<file path="config.mk">
export PLATFORM = asap7
export DESIGN_NAME = reg_delay_line
export DESIGN_NICKNAME = d
export VERILOG_FILES = /design/src/rtl/reg_delay_line.sv
export SDC_FILE = /design/constraint.sdc
export NUM_CORES = 1
export LEC_CHECK = 0
export BUFFER_PORTS_ARGS = -buffer_cell BUFx2_ASAP7_75t_R
export CAP_MARGIN = 30
export CELL_PAD_IN_SITES_DETAIL_PLACEMENT = 1
export CELL_PAD_IN_SITES_GLOBAL_PLACEMENT = 2
export CORE_UTILIZATION = 37
export CORNER = BC
export DETAILED_ROUTE_END_ITERATION = 10
export PLACE_DENSITY = 0.81
export SYNTH_ARGS = -nofsm -noshare
export SYNTH_HDL_FRONTEND = slang
export SYNTH_SLANG_ARGS = --single-unit
export TNS_END_PERCENT = 100
</file>
<file path="constraint.sdc">
# times in ps, capacitances in fF
create_clock -name Clock -period 170 [get_ports Clock]
set_input_delay 8.5 -clock Clock [delete_from_list [all_inputs] [get_ports Clock]]
set_output_delay 8.5 -clock Clock [all_outputs]
set_load 0.5 [all_outputs]
</file>
<file path="src/rtl/reg_delay_line.sv">
// reg_delay_line: parametrised register delay line with per-stage valid bits,
// stall (Enable low), synchronous flush (Clear) and a selectable tap.
//
// Valid semantics: In_Valid qualifies Reg_In on every edge where Enable=1 and
// Clear=0. The word is captured whatever In_Valid is, and the valid bit travels
// with it. There is no ready/back-pressure: the producer owns Enable.
module reg_delay_line #(
  parameter int              WIDTH     = 4,
  parameter int              DEPTH     = 4,
  parameter logic [WIDTH-1:0] RESET_VAL = '0
) (
  input  logic                       Clock,
  input  logic                       Reset,
  input  logic                       Enable,
  input  logic                       Clear,
  input  logic [WIDTH-1:0]           Reg_In,
  input  logic                       In_Valid,
  input  logic [$clog2(DEPTH)-1:0]   Tap_Sel,
  output logic [WIDTH-1:0]           Reg_Out,
  output logic                       Out_Valid,
  output logic [WIDTH-1:0]           Tap_Out,
  output logic                       Tap_Valid,
  output logic [$clog2(DEPTH+1)-1:0] Fill_Count
);

  localparam int SW = $clog2(DEPTH);
  localparam int CW = $clog2(DEPTH+1);

  logic [WIDTH-1:0] stage [DEPTH];
  logic [DEPTH-1:0] v;
  logic [CW-1:0]    count;
  logic             grow;
  logic             shrink;

  // A valid word entering while none leaves grows the count, and the reverse shrinks it.
  // The two cases are exclusive, so the count cannot pass DEPTH or go below 0.
  assign grow   = In_Valid & ~v[DEPTH-1];
  assign shrink = ~In_Valid & v[DEPTH-1];

  // Stage registers, valid bits and fill count; priority Reset > Clear > Enable > hold.
  always_ff @(posedge Clock or posedge Reset) begin
    if (Reset) begin
      for (int k = 0; k < DEPTH; k++) stage[k] <= RESET_VAL;
      v     <= '0;
      count <= '0;
    end else if (Clear) begin
      for (int k = 0; k < DEPTH; k++) stage[k] <= RESET_VAL;
      v     <= '0;
      count <= '0;
    end else if (Enable) begin
      stage[0] <= Reg_In;
      for (int k = 1; k < DEPTH; k++) stage[k] <= stage[k-1];
      v <= {v[DEPTH-2:0], In_Valid};
      if (grow) begin
        count <= count + CW'(1);
      end else if (shrink) begin
        count <= count - CW'(1);
      end
    end
  end

  // Final stage is read straight from registers.
  assign Reg_Out    = stage[DEPTH-1];
  assign Out_Valid  = v[DEPTH-1];
  assign Fill_Count = count;

  // Tap mux; an out-of-range select (non power-of-2 DEPTH) falls back to the last stage.
  always_comb begin
    Tap_Out   = stage[DEPTH-1];
    Tap_Valid = v[DEPTH-1];
    for (int k = 0; k < DEPTH; k++) begin
      if (Tap_Sel == SW'(k)) begin
        Tap_Out   = stage[k];
        Tap_Valid = v[k];
      end
    end
  end

endmodule

</file>
### Yosys cells after proc, flatten, opt, wreduce, memory -nomap -nowiden

Index checks and enable logic that the tools add are counted.

| word-level totals | value |
|---|---|
| register bits | 23 |
| output and inout bits | 13 |
| logic and storage cells | 35 |

| operators by class | value |
|---|---|
| $add $sub $neg | 2 |
| equal/unequal tests | 3 |
| mux-type cells | 16 |
| bitwise logic cells | 4 |
| reductions and logical operators | 4 |

Operators by type and width:

| cell | count |
|---|---|
| 16-bit 2-to-1 mux | 2 |
| 4-bit 2-to-1 mux | 6 |
| 3-bit 2-to-1 mux | 4 |
| 2-bit == test, second input constant | 2 |
| 1-bit 2-to-1 mux | 4 |
| 3-bit by 1-bit adder with 3-bit output, second input constant | 1 |
| 3-bit nonzero test | 1 |
| 3-bit by 1-bit subtractor with 3-bit output, second input constant | 1 |
| 1-bit bitwise AND | 2 |
| 2-bit by 1-bit == test with 1-bit output, second input constant | 1 |
| 2-bit zero test | 1 |
| 1-bit inverter | 2 |
| 2-bit AND reduction | 1 |
| 2-bit nonzero test | 1 |

### Longest topological paths before layout

Gate-level depths: netlist (run 1).

| depth | value |
|---|---|
| word-level depth | 6 |
| depth in mapped cells | 5 |

### Least setup slack after synthesis (run 1)

Ideal clock, no wire load.

| path | value |
|---|---|
| path kind | reg-to-reg |
| start | reg count[0] (netlist: Fill_Count[0]) |
| end | reg count[2] (netlist: Fill_Count[2]) |
| library setup time | 14.8 ps |
| arrival | 129.8 ps |
| required time | 155.2 ps |
| setup slack | 25.4 ps |
| stages on the path, launching flop included | 5 |
| clock period less this slack | 144.6 ps |
| path through | DFFASRHQNx1 -> AND2x4 -> AO22x2 -> NAND3x1 -> AND3x2 |

| on the way | value |
|---|---|
| cells in the longest elaborated chain, start to end | 5 |
| elaborated cells on any way between the ends | 6 |

RTL lines:

| item | line | RTL |
|---|---|---|
| start: declaration | 31 | `logic [CW-1:0] count;` |
| start signal: assignment | 55 | `count <= count + CW'(1);` |
| start signal: assignment | 57 | `count <= count - CW'(1);` |
| 3-bit by 1-bit subtractor with 3-bit output | 57 |  |
| 3-bit 2-to-1 mux | 56 | `end else if (shrink) begin` |
| 3-bit 2-to-1 mux * | 54 | `if (grow) begin` |
| 3-bit 2-to-1 mux * | 50 | `end else if (Enable) begin` |
| 3-bit 2-to-1 mux * | 46 | `end else if (Clear) begin` |

Mark *: on every way between the ends. The rest lies on a longest branch, timed or not. The select of a mux whose other input is x is not followed.
A chain may end at the register's enable or synchronous reset.

### Worst setup path after layout (run 1)

| path | value |
|---|---|
| start | reg stage[9] (netlist name) |
| end | out Tap_Out[1] |

| on the way | value |
|---|---|
| cells in the longest elaborated chain, start to end | 3 |

RTL lines:

| item | line | RTL |
|---|---|---|
| start: declaration | 29 | `logic [WIDTH-1:0] stage [DEPTH];` |
| 4-bit 2-to-1 mux (3 in a row) | 72 | `if (Tap_Sel == SW'(k)) begin` |
| end: declaration | 21 | `output logic [WIDTH-1:0] Tap_Out,` |

Every way passes these cells.

==> results of run 1 <==
-- where the power goes --
group | switching, mW | internal (mW) | leakage (nW)
clock | 0.0634 | 0.0317 | 0.174
combinational | 0.0505 | 0.0545 | 8.43
sequential | 0.0128 | 0.151 | 2.47
total | 0.127 | 0.237 | 11.1
-- worst max-delay path: stages, from the launching register on --
cell         delay [ps]
DFFASRHQNx1          55
NAND2x1               8
OA211x2              27
AO21x1               16
BUFx2                13
-- kinds of logic after synthesis --
group / share of synthesized area
buf+inv: 0.108
flops: 0.454
other cells: 0.00228
simple gates: 0.195
xor+xnor: 0.00836
compound gates: 0.233
-- routing by layer --
layer  global-route usage  up-vias  routed length [µm]
M1                      -      534                   -
M2                  0.117      779                 153
M3                  0.121       57                 189
M4                 0.0143       16                  18
M5                 0.0184        0                  13
M6                      0        0                   0
M7                      0        -                   0
-- layout make-up --
cell class / count / area [µm²] / area share
Clock buffer: 4 / 0.292 / 0.0124
Inverter: 22 / 1.01 / 0.0427
Multi-Input combinational cell: 83 / 8.35 / 0.355
Sequential cell: 23 / 8.72 / 0.370
Tap cell: 52 / 1.52 / 0.0644
Tie cell: 23 / 1.01 / 0.0427
Timing Repair Buffer: 36 / 2.67 / 0.113
-- what timing repair did --
action                                  4_1_cts  5_1_grt
hold endpoints to repair                      6        1
hold buffers                                  9        1
setup buffers                                 0        0
endpoints found under the setup margin        0        0
-- cells in the mapped netlist, drive strengths merged --
cell,number
INV,22
AO22,1
OAI21,1
NOR2,8
OA21,1
BUF,13
TIEHI,1
DFFASRHQN,23
NAND2,25
AND2,6
NAND3,1
AO21,12
AND3,1
XNOR2,1
OA211,26
-- worst min path at each step --
stage	from	to	slack [ps]
floorplan	Clear	Fill_Count[1]$_DFFE_PP0P_	17
global placement	Reg_In[2]	stage[14]$_DFFE_PP0P_	30
detailed placement	Reg_In[0]	stage[12]$_DFFE_PP0P_	31
CTS	Reg_In[3]	stage[15]$_DFFE_PP0P_	0.8
global route	Clear	Fill_Count[1]$_DFFE_PP0P_	1
finish	Clear	Fill_Count[1]$_DFFE_PP0P_	2
-- state kept, by name, summed over array words and instances (netlist names) --
signal / count
stage: 12
Reg_Out: 4
v: 4
Fill_Count: 3
-- per-stage QoR --
stage / total power, mW / area [µm²] / hold WS [ps] / cells / setup WS [ps]
2_1_floorplan: 0.248 / 20.1 / 17.5 / 164 / 25.4
3_3_place_gp: 0.267 / 22.5 / 30.2 / 229 / 31.0
3_5_place_dp: 0.268 / 22.5 / 30.5 / 229 / 28.6
4_1_cts: 0.365 / 23.5 / 0.782 / 242 / 6.05
5_1_grt: 0.378 / 23.6 / 1.05 / 243 / 1.37
6_report: 0.364 / 23.6 / 1.84 / 243 / 6.34
==> flow_metrics.env, run 1 <==
export IMPL_cp_arrival_ps=155
export IMPL_area_delta_synth_final_pct=22.8
export IMPL_initial_core_util=0.383
export IMPL_grt_total_usage=0.0560
export IMPL_fillers=373
export IMPL_p_leak_nw=11.1
export IMPL_syn_inst=142
export IMPL_die_w_um=9.20
export IMPL_cts_made_buffers=3
export IMPL_fp_coreArea_um2=50.0
export IMPL_final_cell_mix="BUFx2 (37), OA211x2 (26), NAND2x1 (25)"
export IMPL_dp_hpwl_um=252
export IMPL_drtPass1Iterations=4
export IMPL_crit_path_end_kind="primary output"
export IMPL_drv_slew=0
export IMPL_worstMarginPinSlew_ps=148
export IMPL_setup_violations_final=0
export IMPL_synth_area_leaders="DFFASRHQNx1 (45%), OA211x2 (16%), NAND2x1 (11%)"
export IMPL_cp_start_kind="flip-flop"
export IMPL_startpoint="stage[9]$_DFFE_PP0P_"
export IMPL_via_per_inst=5.70
export IMPL_maxSlewHeadroom=0.539
export IMPL_final_setup_tns_ps=0
export IMPL_crit_path_max_fanout=3
export IMPL_syn_area_um2=19.2
export IMPL_first_iter_violations=43
export IMPL_gp_congestion=0.500
export IMPL_final_layout_size_suffix_gt1_frac=0.414
export IMPL_clk_latency_ps=36
export IMPL_grt_pass1_wl_um=621
export IMPL_finalCritPeriodShare=0.963
export IMPL_cts_root_buf="BUFx2"
export IMPL_diodes=0
export IMPL_synth_cell_types=21
export IMPL_gr_total_overflow=0
export IMPL_rows=26
export IMPL_grt_max_degree=24
export IMPL_status="finished clean"
export IMPL_fin_util=0.471
export IMPL_ios=24
export IMPL_drt_wl_total_um=374
export IMPL_cap_violations=0
export IMPL_htree_levels=1
export IMPL_ys_ff_latch=23
export IMPL_rrSetupSlack_ps=26
export IMPL_vias=1386
export IMPL_cts_tree="built"
export IMPL_r2r_start="Fill_Count[1]$_DFFE_PP0P_"
export IMPL_fin_crit_ps=164
export IMPL_synth_top_area_share=0.454
export IMPL_ys_seq_area_frac=0.454
export IMPL_cp_data_required_time_ps=162
export IMPL_cts_resized=0
export IMPL_clkSinkCount=23
export IMPL_ant_nets=0
export IMPL_ys_warn_count=1
export IMPL_clkTransAtPathRegs_ps=30
export IMPL_pwr_density_cell_mw_per_mm2=15500
export IMPL_io_buffers=23
export IMPL_critPathCapture="Tap_Out[1]"
export IMPL_ir_drop_mv=3.22
export IMPL_final_common_cell="BUFx2"
export IMPL_synth_largest_area_cell="DFFASRHQNx1"
export IMPL_hold_depth=4
export IMPL_die_y_um=9.20
export IMPL_hold_class="in -> reg"
export IMPL_timing_fmax_ghz=6.11
export IMPL_drc=0
export IMPL_finClkSkew_ps=1.71
export IMPL_wl_per_cell_um=1.54
export IMPL_clk_path_buf_depth=2
export IMPL_grt_pass1_vias=1421
export IMPL_rsz0062_at_grt="false"
export IMPL_reg2reg_depth=4
export IMPL_synth_avg_cell_area_um2=0.135
export IMPL_dieArea_um2=84.7
export IMPL_hold_viol=0
export IMPL_nets=203
export IMPL_crit_type="reg -> out"
export IMPL_rr_endpoint="Fill_Count[2]$_DFFE_PP0P_"
Note: power is estimated with default switching activity, not from simulation.
==> run 2: changes to the inputs <==
--- a/config.mk
+++ b/config.mk
@@ -6,13 +6,12 @@
 export NUM_CORES = 1
 export LEC_CHECK = 0
 export BUFFER_PORTS_ARGS = -buffer_cell BUFx2_ASAP7_75t_R
-export CAP_MARGIN = 30
 export CELL_PAD_IN_SITES_DETAIL_PLACEMENT = 1
 export CELL_PAD_IN_SITES_GLOBAL_PLACEMENT = 2
-export CORE_UTILIZATION = 37
+export CORE_UTILIZATION = 33
 export CORNER = BC
 export DETAILED_ROUTE_END_ITERATION = 10
-export PLACE_DENSITY = 0.81
+export PLACE_DENSITY = 0.76
 export SYNTH_ARGS = -nofsm -noshare
 export SYNTH_HDL_FRONTEND = slang
 export SYNTH_SLANG_ARGS = --single-unit
==> constraint.sdc (replaced) <==
# times in ps, capacitances in fF
create_clock -name Clock -period 140 [get_ports Clock]
set_input_delay 7 -clock Clock [delete_from_list [all_inputs] [get_ports Clock]]
set_output_delay 7 -clock Clock [all_outputs]
set_load 0.5 [all_outputs]
==> flow_metrics.env, run 2 (synthesis gave the netlist of run 1 again) <==
export IMPL_switching_share=0.353
export IMPL_cp_num_buf_inv=1
export IMPL_pwr_density_cell_mw_per_mm2=18400
export IMPL_wl_m2_um=164
export IMPL_rrSetupSlack_ps=3
export IMPL_ir_drop_mv=4.26
export IMPL_cts_made_buffers=3
export IMPL_cpMaxStageDelayCell="DFFASRHQNx1"
export IMPL_status="finished with violations"
export IMPL_cap_violations=0
export IMPL_final_layout_size_suffix_gt1_frac=0.459
export IMPL_reg2reg_depth=5
export IMPL_cts_tree="built"
export IMPL_io_buffers=23
export IMPL_rsz0062_at_grt="true"
export IMPL_switchingPower_mw=0.163
export IMPL_final_common_cell="BUFx2"
export IMPL_seqPwrFrac=0.425
export IMPL_rr_endpoint="Fill_Count[1]$_DFFE_PP0P_"
export IMPL_dp_cells=233
export IMPL_final_setup_tns_ps=-81.4
export IMPL_dpl_cell_area_um2=22.9
export IMPL_maxSlewHeadroom=0.746
export IMPL_drv_slew=0
export IMPL_drtPass1Iterations=2
export IMPL_largest_reg_flops=12
export IMPL_clkSinkCount=23
export IMPL_max_flop_register="stage"
export IMPL_finClkSkew_ps=4.30
export IMPL_fin_crit_ps=159
export IMPL_finalCritPeriodShare=1.14
export IMPL_highest_layer="M5"
export IMPL_hold_class="in -> reg"
export IMPL_vias=1474
export IMPL_die_w_um=9.63
export IMPL_htree_levels=1
export IMPL_violations="negative setup slack"
export IMPL_cpPeakStageDelay_ps=49
export IMPL_wl_m4_um=20
export IMPL_p_leak_nw=12.7
export IMPL_cp_start_kind="flip-flop"
export IMPL_dp_hpwl_um=277
export IMPL_wl_per_cell_um=1.53
export IMPL_min_delay_start="In_Valid"
export IMPL_gp_congestion=0.516
export IMPL_grt_pass1_wl_um=670
export IMPL_grt_pass1_vias=1525
export IMPL_p_int_mw=0.299
export IMPL_ios=24
export IMPL_cts_root_buf="BUFx2"
export IMPL_dieArea_um2=92.6
export IMPL_timing_fmax_ghz=6.28
export IMPL_rows=27
export IMPL_drt_wl_total_um=396
export IMPL_clk_path_buf_depth=2
export IMPL_diodes=0
export IMPL_nets=217
export IMPL_cp_arrival_ps=152
export IMPL_hold_viol=0
export IMPL_worstMarginPinSlew_ps=81.2
export IMPL_hold_depth=3
export IMPL_area_delta_synth_final_pct=30.8
export IMPL_ant_nets=0
export IMPL_fp_coreArea_um2=55.1
export IMPL_grt_total_usage=0.0577
export IMPL_r2r_start="Fill_Count[0]$_DFFE_PP0P_"
export IMPL_design_area_um2=25.1
export IMPL_die_y_um=9.63
export IMPL_clk_latency_ps=37
export IMPL_drc=0
export IMPL_crit_path_max_fanout=2
export IMPL_wl_m3_um=197
export IMPL_critPathTopFamily="flip-flops"
export IMPL_clkPwrFrac=0.251
export IMPL_instances_no_fill=259
export IMPL_p_comb_frac=0.324
export IMPL_grt_max_degree=23
export IMPL_initial_core_util=0.348
export IMPL_crit_chain="NAND2x1 -> OA211x2 -> AO21x1 -> BUFx3"
export IMPL_gr_total_overflow=0
export IMPL_first_iter_violations=35
export IMPL_post_route_worst_setup_slack_ps=-19.3
export IMPL_min_to="v[0]$_DFFE_PP0P_"
export IMPL_clkTransAtPathRegs_ps=32
export IMPL_setup_violations_final=5
export IMPL_cp_data_required_time_ps=133
export IMPL_crit_path_end_kind="primary output"
export IMPL_final_cell_mix="BUFx2 (33), OA211x2 (26), NAND2x1 (25)"
export IMPL_via_per_inst=5.69
export IMPL_crit_type="reg -> out"
export IMPL_whs_ps=1.54
==> run 2: per-layer routing <==
layer,track usage,up-vias
M1,-,562
M2,0.120,846
M3,0.125,50
M4,0.0159,16
M5,0.0184,0
M6,0,0
M7,0,-
==> run 2: worst max path at each step <==
| stage | to | from | slack, ps | cells after the start |
|---|---|---|---|---|
| 6_report | Tap_Valid | v[1]$_DFFE_PP0P_ | -19 | 4 |
| 5_1_grt | Tap_Valid | v[1]$_DFFE_PP0P_ | -24 | 4 |
| 4_1_cts | Tap_Valid | v[1]$_DFFE_PP0P_ | -19 | 4 |
| 3_5_place_dp | Fill_Count[1]$_DFFE_PP0P_ | Fill_Count[0]$_DFFE_PP0P_ | 4 | 5 |
| 3_3_place_gp | Fill_Count[2]$_DFFE_PP0P_ | Fill_Count[1]$_DFFE_PP0P_ | 8 | 4 |
| 2_1_floorplan | Fill_Count[2]$_DFFE_PP0P_ | Fill_Count[0]$_DFFE_PP0P_ | -0.1 | 4 |
==> run 2: worst min-delay path: stages <==
cell and delay, ps:
BUFx2 10, BUFx2 14, OA211x2 22
==> run 2: power groups by stage <==
stage	clock (mW)	sequential, mW	combinational, mW
after floorplan	0	0.204	0.0974
after global routing	0.125	0.197	0.158
final	0.116	0.196	0.149
after global placement	0	0.203	0.123
after detailed placement	0	0.204	0.125
after CTS	0.120	0.197	0.145
==> run 2: what timing repair did <==
action,4_1_cts,5_1_grt
endpoints found under the hold margin,18,0
hold buffers,14,0
pin swaps,3,6
gates cloned,0,0
gates resized for setup,4,5
setup endpoints to repair,5,8
setup buffers,6,2
==> run 2: layout make-up <==
class | count | area, µm²
inverter | 22 | 1.02
tie | 23 | 1.01
fill | 397 | 30.0
tap | 54 | 1.57
clock inverter | 1 | 0.0875
clock buffer | 3 | 0.219
timing repair buffer | 50 | 4.05
multi-input combinational | 83 | 8.41
sequential | 23 | 8.72
==> run 2: stage by stage <==
stage               worst slack (ps)  power, mW  utilization
floorplan                     -0.111      0.301            -
global placement                8.02      0.327        0.415
detailed placement              3.66      0.330        0.415
CTS                            -18.8      0.462        0.450
global route                   -24.4      0.480        0.455
finish                         -19.3      0.462        0.455
==> run 3: changes to the inputs <==
==> config.mk (replaced) <==
export PLATFORM = asap7
export DESIGN_NAME = reg_delay_line
export DESIGN_NICKNAME = d
export VERILOG_FILES = /design/src/rtl/reg_delay_line.sv
export SDC_FILE = /design/constraint.sdc
export NUM_CORES = 1
export LEC_CHECK = 0
export ABC_CLOCK_PERIOD_IN_PS = 160
export BUFFER_PORTS_ARGS = -buffer_cell BUFx2_ASAP7_75t_R
export CELL_PAD_IN_SITES_DETAIL_PLACEMENT = 1
export CELL_PAD_IN_SITES_GLOBAL_PLACEMENT = 2
export CORE_UTILIZATION = 37
export CORNER = BC
export DETAILED_ROUTE_END_ITERATION = 10
export PLACE_DENSITY = 0.81
export SYNTH_ARGS = -nofsm -noshare
export SYNTH_HDL_FRONTEND = slang
export SYNTH_SLANG_ARGS = --single-unit
==> constraint.sdc (replaced) <==
# times in ps, capacitances in fF
create_clock -name Clock -period 160 [get_ports Clock]
set_input_delay 8 -clock Clock [delete_from_list [all_inputs] [get_ports Clock]]
set_output_delay 8 -clock Clock [all_outputs]
set_load 0.5 [all_outputs]
==> flow_metrics.env, run 3 (synthesis gave the netlist of run 1 again) <==
export IMPL_gp_congestion=0.508
export IMPL_hold_viol=0
export IMPL_dp_hpwl_um=280
export IMPL_rr_endpoint="Fill_Count[2]$_DFFE_PP0P_"
export IMPL_crit_path_end_kind="primary output"
export IMPL_timing_fmax_ghz=6.34
export IMPL_reg2reg_depth=4
export IMPL_p_leak_nw=12.4
export IMPL_grt_total_usage=0.0582
export IMPL_rows=26
export IMPL_final_common_cell="BUFx2"
export IMPL_grt_pass1_vias=1433
export IMPL_grt_max_degree=21
export IMPL_fillers=370
export IMPL_crit_type="reg -> out"
export IMPL_vias=1432
export IMPL_cp_data_required_time_ps=152
export IMPL_via_per_inst=5.64
export IMPL_p_comb_frac=0.286
export IMPL_p_int_mw=0.296
export IMPL_cts_tree="built"
export IMPL_htree_levels=1
export IMPL_cts_made_buffers=3
export IMPL_io_buffers=23
export IMPL_dieArea_um2=84.7
export IMPL_seqPwrFrac=0.395
export IMPL_max_flop_register="stage"
export IMPL_largest_reg_flops=12
export IMPL_status="finished clean"
export IMPL_drc=0
export IMPL_fp_coreArea_um2=50.0
export IMPL_startpoint="v[1]$_DFFE_PP0P_"
export IMPL_power_mw=0.437
export IMPL_clk_path_buf_depth=2
export IMPL_diodes=0
export IMPL_pwr_density_cell_mw_per_mm2=17600
export IMPL_maxSlewHeadroom=0.760
export IMPL_cpMaxStageDelayCell="DFFASRHQNx1"
export IMPL_final_cell_mix="BUFx2 (33), OA211x2 (26), NAND2x1 (25)"
export IMPL_cp_start_kind="flip-flop"
export IMPL_cp_arrival_ps=150
export IMPL_wl_per_cell_um=1.53
export IMPL_rrSetupSlack_ps=16
export IMPL_first_iter_violations=22
export IMPL_r2r_start="Fill_Count[1]$_DFFE_PP0P_"
export IMPL_clkTransAtPathRegs_ps=32
export IMPL_nets=214
export IMPL_hold_class="in -> reg"
export IMPL_clkPwrFrac=0.319
export IMPL_switchingPower_mw=0.141
export IMPL_ant_nets=0
export IMPL_die_w_um=9.20
export IMPL_ios=24
export IMPL_final_layout_size_suffix_gt1_frac=0.446
export IMPL_crit_path_max_fanout=2
export IMPL_clkSinkCount=23
export IMPL_drv_slew=0
export IMPL_setup_violations_final=0
export IMPL_grt_pass1_wl_um=639
export IMPL_switching_share=0.322
export IMPL_finClkSkew_ps=3.58
export IMPL_ir_drop_mv=3.76
export IMPL_cts_root_buf="BUFx2"
export IMPL_cap_violations=0
export IMPL_die_y_um=9.20
export IMPL_crit_chain="NAND2x1 -> OA211x2 -> AO21x1 -> BUFx3"
export IMPL_fin_crit_ps=158
export IMPL_cpPeakStageDelay_ps=49
export IMPL_post_route_worst_setup_slack_ps=2.23
export IMPL_rsz0062_at_grt="true"
export IMPL_area_delta_synth_final_pct=29.2
export IMPL_worstMarginPinSlew_ps=76.8
export IMPL_finalCritPeriodShare=0.986
export IMPL_gr_total_overflow=0
export IMPL_clk_latency_ps=37
export IMPL_critPathCapture="Tap_Valid"
export IMPL_drtPass1Iterations=2
export IMPL_initial_core_util=0.383
export IMPL_drt_wl_total_um=389
export IMPL_dp_slack_ps=18.4
[run 3: cell types whose count changed in the layout (fill, tap and decap cells not counted), sizes merged]
cell	change
BUF	-2
INV	-1
[run 3: repair_timing]
item,CTS,global route
gates resized for setup,0,5
hold endpoints to repair,17,0
hold buffers,12,0
setup endpoints to repair,3,5
pin swaps,0,2
setup buffers,3,5
gates cloned,0,0
[run 3: through the flow]
stage | hold slack [ps] | instances | TNS (ps) | utilization | cell area (µm²)
3_3_place_gp | 25.2 | 230 | 0 | 0.453 | 22.7
4_1_cts | 1.30 | 249 | 0 | 0.485 | 24.3
5_1_grt | 0.717 | 254 | -6.23 | 0.495 | 24.8
6_report | 1.36 | 254 | 0 | 0.495 | 24.8
2_1_floorplan | 17.0 | 164 | 0 | - | 20.1
3_5_place_dp | 25.7 | 230 | 0 | 0.453 | 22.7
[run 3: worst max-delay path: cells and delay by family, from the launching register on]
kind,cells,cell delay [ps]
AND/OR/NAND/NOR,1,7
flip-flops,1,49
AO/OA/AOI/OAI,2,44
buffers and inverters,1,12
[run 3: worst min path at each step]
| stage | from | end | slack [ps] | cells past startpoint |
|---|---|---|---|---|
| 2_1_floorplan | Clear | Fill_Count[1]$_DFFE_PP0P_ | 17 | 2 |
| 3_3_place_gp | Reset | Fill_Count[2]$_DFFE_PP0P_ | 25 | 2 |
| 3_5_place_dp | Reset | Fill_Count[0]$_DFFE_PP0P_ | 26 | 2 |
| 4_1_cts | Clear | Fill_Count[1]$_DFFE_PP0P_ | 1 | 4 |
| 5_1_grt | Clear | Fill_Count[1]$_DFFE_PP0P_ | 0.7 | 4 |
| 6_report | Clear | Fill_Count[1]$_DFFE_PP0P_ | 1 | 4 |
[run 3: routing by layer]
layer	track usage	share of wire	wire length, µm
M7	0	0	0
M6	0	0	0
M5	0.0209	0.039	15
M4	0.0138	0.051	20
M3	0.122	0.51	197
M2	0.125	0.40	155
[run 3: power by group through the flow]
stage / logic [mW] / clock network [mW] / registers (mW)
final: 0.125 / 0.139 / 0.173
after global placement: 0.106 / 0 / 0.178
after global routing: 0.132 / 0.145 / 0.174
after detailed placement: 0.108 / 0 / 0.179
after CTS: 0.119 / 0.139 / 0.173
after floorplan: 0.0853 / 0 / 0.178
[run 3: final cells by class]
cell class | count | area [µm²] | share of cell area
Timing Repair Buffer | 47 | 3.73 | 0.151
Multi-Input combinational cell | 83 | 8.35 | 0.337
Clock buffer | 4 | 0.452 | 0.0182
Tie cell | 23 | 1.01 | 0.0406
Tap cell | 52 | 1.52 | 0.0612
Sequential cell | 23 | 8.72 | 0.352
Inverter | 22 | 1.01 | 0.0406
